$ cat config.mk
export PLATFORM = asap7
export DESIGN_NAME = chan_mux_rr
export DESIGN_NICKNAME = d
export VERILOG_FILES = /design/src/rtl/chan_mux_rr.sv
export SDC_FILE = /design/constraint.sdc
export NUM_CORES = 1
export LEC_CHECK = 0
export BUFFER_PORTS_ARGS = -buffer_cell BUFx2_ASAP7_75t_R
export CORE_MARGIN = 1
export CORE_UTILIZATION = 40
export CORNER = BC
export DETAILED_ROUTE_END_ITERATION = 6
export PLACE_DENSITY_LB_ADDON = 0.05
export SYNTH_ARGS = -nofsm -noshare
export SYNTH_HDL_FRONTEND = slang
export SYNTH_SLANG_ARGS = --single-unit
$ cat constraint.sdc
# times in ps, capacitances in fF
create_clock -name clk -period 327 [get_ports clk]
set_input_delay 0 -clock clk [delete_from_list [all_inputs] [get_ports clk]]
set_output_delay 0 -clock clk [all_outputs]
set_load 1 [all_outputs]
$ cat src/rtl/chan_mux_rr.sv
// ============================================================================
// Module      : chan_mux_rr
// Description : N-channel to 1 mux with fixed-select or round-robin grant,
//               feeding a single-entry registered output stage.
// Revision    : 1.0 - initial release
// ============================================================================
`default_nettype none

module chan_mux_rr #(
  parameter int WIDTH    = 8,
  parameter int CHANNELS = 8,
  localparam int SELW    = $clog2(CHANNELS)
) (
  input  logic                      clk,
  input  logic                      rst_n,
  input  logic [CHANNELS*WIDTH-1:0] in_data,
  input  logic [CHANNELS-1:0]       in_valid,
  output logic [CHANNELS-1:0]       in_ready,
  input  logic                      mode,
  input  logic [SELW-1:0]           sel,
  output logic [WIDTH-1:0]          out_data,
  output logic [SELW-1:0]           out_chan,
  output logic                      out_valid,
  input  logic                      out_ready
);

  localparam logic [SELW:0]   c_chans = (SELW+1)'(CHANNELS);
  localparam logic [SELW-1:0] c_last  = SELW'(CHANNELS-1);

  typedef enum logic [0:0] {
    EMPTY = 1'b0,
    FULL  = 1'b1
  } state_t;

  state_t             r_state;
  state_t             w_state_nxt;
  logic [SELW-1:0]    r_ptr;
  logic [WIDTH-1:0]   r_out_data;
  logic [SELW-1:0]    r_out_chan;
  logic               w_load_en;
  logic               w_gnt_valid;
  logic [SELW-1:0]    w_gnt_idx;
  logic [SELW:0]      w_cand;
  logic [WIDTH-1:0]   w_gnt_data;

  // Reset gates load_en so no channel sees ready while rst_n is low.
  assign w_load_en  = rst_n && ((r_state == EMPTY) || out_ready);
  assign w_gnt_data = in_data[w_gnt_idx*WIDTH +: WIDTH];

  always_comb begin
    w_gnt_valid = 1'b0;
    w_gnt_idx   = '0;
    w_cand      = '0;
    if (!mode) begin
      if ({1'b0, sel} < c_chans) begin
        if (in_valid[sel]) begin
          w_gnt_valid = 1'b1;
          w_gnt_idx   = sel;
        end
      end
    end else begin
      // Circular search ptr+1 .. ptr; candidate index folded back below CHANNELS.
      for (int i = 1; i <= CHANNELS; i++) begin
        w_cand = {1'b0, r_ptr} + (SELW+1)'(i);
        if (w_cand >= c_chans) begin
          w_cand = w_cand - c_chans;
        end
        if (!w_gnt_valid && in_valid[w_cand[SELW-1:0]]) begin
          w_gnt_valid = 1'b1;
          w_gnt_idx   = w_cand[SELW-1:0];
        end
      end
    end
  end

  always_comb begin
    in_ready = '0;
    if (w_load_en && w_gnt_valid) begin
      in_ready[w_gnt_idx] = 1'b1;
    end
  end

  always_comb begin
    w_state_nxt = r_state;
    if (w_load_en) begin
      w_state_nxt = w_gnt_valid ? FULL : EMPTY;
    end
  end

  always_ff @(posedge clk or negedge rst_n) begin
    if (!rst_n) begin
      r_state <= EMPTY;
    end else begin
      r_state <= w_state_nxt;
    end
  end

  always_ff @(posedge clk or negedge rst_n) begin
    if (!rst_n) begin
      r_out_data <= '0;
      r_out_chan <= '0;
      r_ptr      <= c_last;
    end else if (w_load_en && w_gnt_valid) begin
      r_out_data <= w_gnt_data;
      r_out_chan <= w_gnt_idx;
      if (mode) begin
        r_ptr <= w_gnt_idx;
      end
    end
  end

  assign out_data  = r_out_data;
  assign out_chan  = r_out_chan;
  assign out_valid = (r_state == FULL);

endmodule

`default_nettype wire

==> results of run 1 <==
==> critical path, stage by stage, from the launching register on <==
cell and delay [ps]:
DFFASRHQNx1 51, BUFx10 24, AND2x4 23, XNOR2x1 17
OR3x2 32, OA211x2 31, OA21x2 18, OAI22x1 15
AO21x2 26, BUFx12f 16, AND2x4 16, AND3x1 18
BUFx3 13
==> cell families (layout without fill, tap and decap cells) <==
group	after synthesis	count (layout)
AO/OA/AOI/OAI	117	117
XOR/XNOR	7	7
buffers and inverters	80	246
flip-flops	15	15
other	1	15
AND/OR/NAND/NOR	130	132
==> power groups by stage <==
| stage | clock network (uW) | registers [uW] | logic [uW] |
|---|---|---|---|
| 6_report | 40.4 | 146 | 1720 |
| 5_1_grt | 43.1 | 148 | 1780 |
| 4_1_cts | 41.1 | 145 | 1550 |
| 3_5_place_dp | 0 | 147 | 1490 |
| 3_3_place_gp | 0 | 146 | 1490 |
| 2_1_floorplan | 0 | 149 | 1160 |
==> synthesized netlist by cell type (all sizes together) (5+ instances only) <==
library cell   n
BUF           25
XNOR2          5
INV           55
OR3           22
AOI21         13
AOI221         9
AND4           8
NOR3           5
OA21          11
NAND2         32
AO21           9
AND3          34
DFFASRHQN     15
OA211         21
AND2          13
NOR2          13
OA31           9
AOI211        36
==> area by class of cell <==
| cell class | instances | share of cell area |
|---|---|---|
| clock buffers | 4 | 0.00490 |
| tie cells | 15 | 0.0110 |
| flip-flops and latches | 15 | 0.0955 |
| inverters | 55 | 0.0416 |
| repair buffers | 187 | 0.274 |
| well taps | 74 | 0.0362 |
| multi-input cells | 256 | 0.537 |
==> metrics by stage <==
| step | worst slack (ps) | utilization | area (um2) | total power [uW] |
|---|---|---|---|---|
| floorplan | -8.69 | - | 42.2 | 1310 |
| CTS | -16.0 | 0.558 | 56.3 | 1740 |
| detailed placement | -5.69 | 0.530 | 53.4 | 1640 |
| global placement | -4.30 | 0.530 | 53.4 | 1630 |
| global route | -23.4 | 0.590 | 59.6 | 1970 |
| finish | -17.1 | 0.590 | 59.6 | 1910 |
==> layer usage <==
metal  track usage  wire [um]
M2           0.220        468
M3           0.183        567
M4          0.0168        108
M5          0.0304         63
M6               0          0
M7               0          0
==> flip-flops by register name, indices dropped and copies added, names as in the netlist <==
signal / count
out_chan: 3
out_data: 8
r_ptr: 3
out_valid: 1
==> repair_timing <==
| action | CTS | global route |
|---|---|---|
| setup buffers | 8 | 19 |
| pin swaps | 8 | 39 |
| hold buffers | 16 | 0 |
| gates resized for setup | 10 | 32 |
| hold endpoints to repair | 25 | 0 |
| gates cloned | 1 | 6 |
| setup endpoints to repair | 16 | 16 |
==> final timing paths <==
| check | startpoint | to |
|---|---|---|
| setup / recovery | r_ptr[1] | in_ready[2] |
| hold / removal | in_data[4] | out_data[4] |
| setup reg to reg | r_ptr[1] | out_data[2] |
| hold reg to reg | out_chan[0] | out_chan[0] |
| max in group asynchronous | rst_n | r_ptr[1] |
| min in group asynchronous | rst_n | out_valid |
==> flow_metrics.py, run 1 <==
metrics = {
    "job": {
        "cap_violations": 0,
    },
    "grt": {
        "track_usage": 0.0924,
        "grt-ovfl-total": 0,
        "grt_pass1_vias": 3769,
        "grt_first_pass_wirelength_um": 1800,
        "grt_max_degree": 30,
    },
    "layout": {
        "num_antenna_cells": 0,
        "finalNonFillerCells": 606,
        "fillCellCount": 618,
        "multi_input_area_um2": 32.0,
        "final_nets": 612,
        "drive_gt1_frac": 0.521,
        "regArea_um2": 5.69,
        "mostFrequentLayoutCells": "BUFx2 (110), BUFx3 (57), INVx1 (51)",
        "syn_to_final_growth_pct": 43.8,
        "layout_commonest_cell": "BUFx2",
    },
    "hold_path": {
        "hp-class": "primary input to register",
        "whs_path_depth": 4,
    },
    "worst_setup_path": {
        "worst_ep_required_time_ps": 327,
        "r2r_cells": 12,
        "path_class": "register to output pin",
        "cp_data_arrival_time_ps": 344,
        "end_kind": "output pin",
        "ff2ff_setup_slack_ps": -17,
        "cp_max_fo": 8,
        "start_kind": "register",
    },
    "power": {
        "p_int_uw": 1020,
        "power.leakage_uw": 0.0344,
        "seqPwrFrac": 0.076,
        "swShare": 0.465,
        "pwr-share-comb": 0.902,
        "cellPowerDensity_nw_per_um2": 32000,
        "pwr-share-clk": 0.021,
        "peakVddDrop_mv": 8.96,
        "p_sw_uw": 886,
    },
    "yosys": {
        "synthTopCellsByArea": "AOI211x1 (15%), DFFASRHQNx1 (14%), AND3x1 (7.2%), NAND2x1 (6.8%), OA211x2 (5.9%)",
        "ys_async_sr_fraction": 1.00,
        "synthAdderAreaFrac": 0,
        "synth_top_cell_by_area": "AOI211x1",
        "ys_seq_elements": 15,
        "yosys.area_share.xor_xnor": 0.0278,
        "synth-warning-count": 1,
        "synth_compound_area_frac": 0.420,
        "synth-simple-area-share": 0.294,
        "avgSynthCellArea_um2": 0.118,
        "yosysSeqAreaShare": 0.137,
        "syn_inst": 350,
        "syn_area_um2": 41.4,
        "synth_cell_types": 37,
        "ys.flop_type": "DFFASRHQNx1",
        "synth_comb_area_leader": "compound AO/OA/AOI/OAI gates",
        "synth.top_cell.area_share": 0.152,
    },
    "run_status": {
        "violations": "negative setup slack",
        "status": "complete, but fails checks",
    },
    "placement": {
        "hpwlAfterDp_um": 929,
        "port_buffers": 98,
        "dp_cells": 555,
        "gp_congestion": 0.554,
    },
    "clocking": {
        "clk_pin_slew_worst_paths_ps": 22,
        "tritoncts": "built",
        "cts_buffer_depth": 2,
        "h-tree-depth": 1,
        "cts_buffers": 3,
        "cts_sinks": 15,
        "clock-root-buffer": "BUFx2",
        "clock_latency_ps": 33,
    },
    "drt": {
        "drtPass1Iterations": 3,
        "vias": 4081,
        "wl_per_cell_um": 1.99,
        "wl_um": 1210,
        "post-route-drc-count": 0,
        "drt_iter0_markers": 86,
        "vias_per_cell": 6.73,
        "drtAntennaViolNets": 0,
    },
    "floorplan": {
        "core_um2": 101,
        "start_util": 0.410,
        "fp.dieH_um": 12.2,
        "rows": 37,
        "die_w_um": 12.2,
        "io_pins": 99,
        "dieArea_um2": 148,
    },
    "timing": {
        "max_freq_mhz": 2910,
        "max_slew_margin": 0.828,
        "min_period_ps": 344,
        "finalSetupTns_ps": -220,
        "clock-skew-final_ps": 1.06,
        "rsz0062_at_grt": "true",
        "hold_slack_ps": 0.218,
        "finalCritPeriodShare": 1.05,
        "setup_ws_ps": -17.1,
        "max_slew.worst_pin.slew_ps": 55.1,
        "hold_violations": 0,
        "drv_slew": 0,
        "setup_viol": 16,
    },
}
Note: power is estimated with default switching activity, not from simulation.
==> run 2: changes to the inputs <==
--- a/config.mk
+++ b/config.mk
@@ -12,3 +12,3 @@
 export DETAILED_ROUTE_END_ITERATION = 6
-export PLACE_DENSITY_LB_ADDON = 0.05
+export PLACE_DENSITY = 0.68
 export SYNTH_ARGS = -nofsm -noshare
@@ -16 +16,2 @@
 export SYNTH_SLANG_ARGS = --single-unit
+export TNS_END_PERCENT = 30
==> constraint.sdc (replaced) <==
# times in ps, capacitances in fF
create_clock -name clk -period 327 [get_ports clk]
set_input_delay 98.1 -clock clk [delete_from_list [all_inputs] [get_ports clk]]
set_output_delay 98.1 -clock clk [all_outputs]
set_load 1 [all_outputs]
==> run 2 against run 1 <==
The run still ends with negative setup slack unresolved. Setup slack got worse by 84 ps. Sequential share of layout area is 0.42 points higher. Clock skew rose by 0.40 ps. Die area unchanged. Via count down 2.2%. Global-route usage decreased by 0.50 points. Final cell count fell by 2.1%. Routed wire length fell by 7.6%.
==> flow_metrics.py, run 2 (synthesized netlist as in run 1, its figures left out) <==
metrics = {
    "worst_setup_path": {
        "path_delay_family": "simple AND/OR/NAND/NOR gates",
        "r2r-start": "r_ptr[1]",
        "path_buf_inv": 3,
        "r2r_end": "out_data[2]",
        "r2r_cells": 13,
        "worst_ep_required_time_ps": 229,
        "worst_path_max_delay_cell": "DFFASRHQNx1",
        "start_kind": "register",
        "ff2ff_setup_slack_ps": -25,
        "end_kind": "output pin",
        "max_stage_delay_ps": 54,
        "crit_chain": "BUFx4, NAND2x1, OA211x2, OR3x1, AND4x2, AND2x2, AO32x1, OA31x2, BUFx3, AND4x1, BUFx2",
        "path_class": "register to output pin",
        "cp_max_fo": 8,
        "cp_data_arrival_time_ps": 330,
    },
    "timing": {
        "max_slew.worst_pin.slew_ps": 55.4,
        "clock-skew-final_ps": 1.46,
        "finalCritPeriodShare": 1.31,
        "setup_viol": 16,
        "max_freq_mhz": 2330,
        "setup_ws_ps": -101,
        "drv_slew": 0,
        "max_slew_margin": 0.827,
        "hold_violations": 0,
        "rsz0062_at_grt": "true",
        "min_period_ps": 428,
        "hold_slack_ps": 40.0,
    },
    "grt": {
        "grt-ovfl-total": 0,
        "track_usage": 0.0875,
        "grt_first_pass_wirelength_um": 1730,
        "grt_max_degree": 30,
        "grt_pass1_vias": 3814,
    },
    "layout": {
        "fin_util": 0.565,
        "largest_register_ffs": 8,
        "num_antenna_cells": 0,
        "fin_area_um2": 57.0,
        "layout_commonest_cell": "BUFx2",
        "mostFrequentLayoutCells": "BUFx2 (102), BUFx3 (68), INVx1 (53)",
        "final_nets": 599,
        "syn_to_final_growth_pct": 37.7,
        "drive_gt1_frac": 0.497,
    },
    "floorplan": {
        "fp.dieH_um": 12.2,
        "die_w_um": 12.2,
        "rows": 37,
        "io_pins": 99,
        "dieArea_um2": 148,
        "start_util": 0.410,
        "core_um2": 101,
    },
    "power": {
        "cellPowerDensity_nw_per_um2": 30600,
        "peakVddDrop_mv": 8.74,
        "power.leakage_uw": 0.0316,
        "total_power_uw": 1740,
    },
    "clocking": {
        "clock-root-buffer": "BUFx2",
        "hold_buffers": 0,
        "tritoncts": "built",
        "cts_buffers": 3,
        "cts_buffer_depth": 2,
        "clk_pin_slew_worst_paths_ps": 19,
        "clock_latency_ps": 32,
        "cts_sinks": 15,
        "h-tree-depth": 1,
    },
    "drt": {
        "drtPass1Iterations": 3,
        "wl_per_cell_um": 1.88,
        "wl_um": 1120,
        "post-route-drc-count": 0,
        "drt_iter0_markers": 83,
        "drtAntennaViolNets": 0,
        "vias_per_cell": 6.73,
        "vias": 3990,
    },
    "placement": {
        "hpwlAfterDp_um": 932,
        "pre_cts_ws_ps": -93.7,
        "port_buffers": 98,
        "gp_congestion": 0.575,
        "post_dp_cell_area_um2": 55.6,
    },
    "hold_path": {
        "hp-class": "register to register",
        "whs_path_depth": 1,
        "whs_endpoint": "out_chan[0]",
        "holdCritStartpoint": "out_chan[0]",
    },
    "run_status": {
        "violations": "negative setup slack",
        "status": "complete, but fails checks",
    },
    "job": {
        "cap_violations": 0,
    },
}
[run 2: worst max-delay path by stage]
stage,cells after the start,to,startpoint,slack [ps]
after floorplan,12,in_ready[1],in_valid[2],-93
after global placement,11,in_ready[3],in_valid[3],-92
after detailed placement,11,in_ready[3],in_valid[3],-94
after CTS,11,in_ready[5],r_ptr[1],-93
after global routing,11,in_ready[3],r_ptr[1],-108
final,11,in_ready[3],r_ptr[1],-101
[run 2: layer usage]
metal | global-route usage | part of all wire | wire (um) | vias to the layer above
M1 | - | - | - | 1585
M2 | 0.188 | 0.35 | 390 | 2088
M3 | 0.186 | 0.48 | 540 | 251
M4 | 0.0217 | 0.10 | 114 | 66
M5 | 0.0287 | 0.062 | 69 | 0
M6 | 0 | 0 | 0 | 0
M7 | 0 | 0 | 0 | -
[run 2: metrics by stage]
stage	std cells	setup TNS (ps)
after detailed placement	583	-1444
after global routing	593	-1131
final	593	-985
after CTS	588	-893
after floorplan	364	-900
after global placement	583	-1414
[run 2: cell type report]
type / instances / area [um2]
Fill cell: 541 / 43.8
Multi-Input combinational cell: 254 / 31.2
Timing Repair Buffer: 176 / 14.6
Sequential cell: 15 / 5.69
Inverter: 55 / 2.43
Tap cell: 74 / 2.16
Tie cell: 15 / 0.656
Clock buffer: 4 / 0.292
[run 2: what timing repair did]
| action | 4_1_cts | 5_1_grt |
|---|---|---|
| resized for setup | 9 | 4 |
| setup buffers | 1 | 3 |
| pin swaps | 1 | 6 |
| endpoints found under the setup margin | 16 | 18 |
| gates cloned | 0 | 2 |
[run 2: power by group]
group          switching [uW]  internal, uW
clock                    22.3          16.3
sequential               26.9           122
combinational             788           768
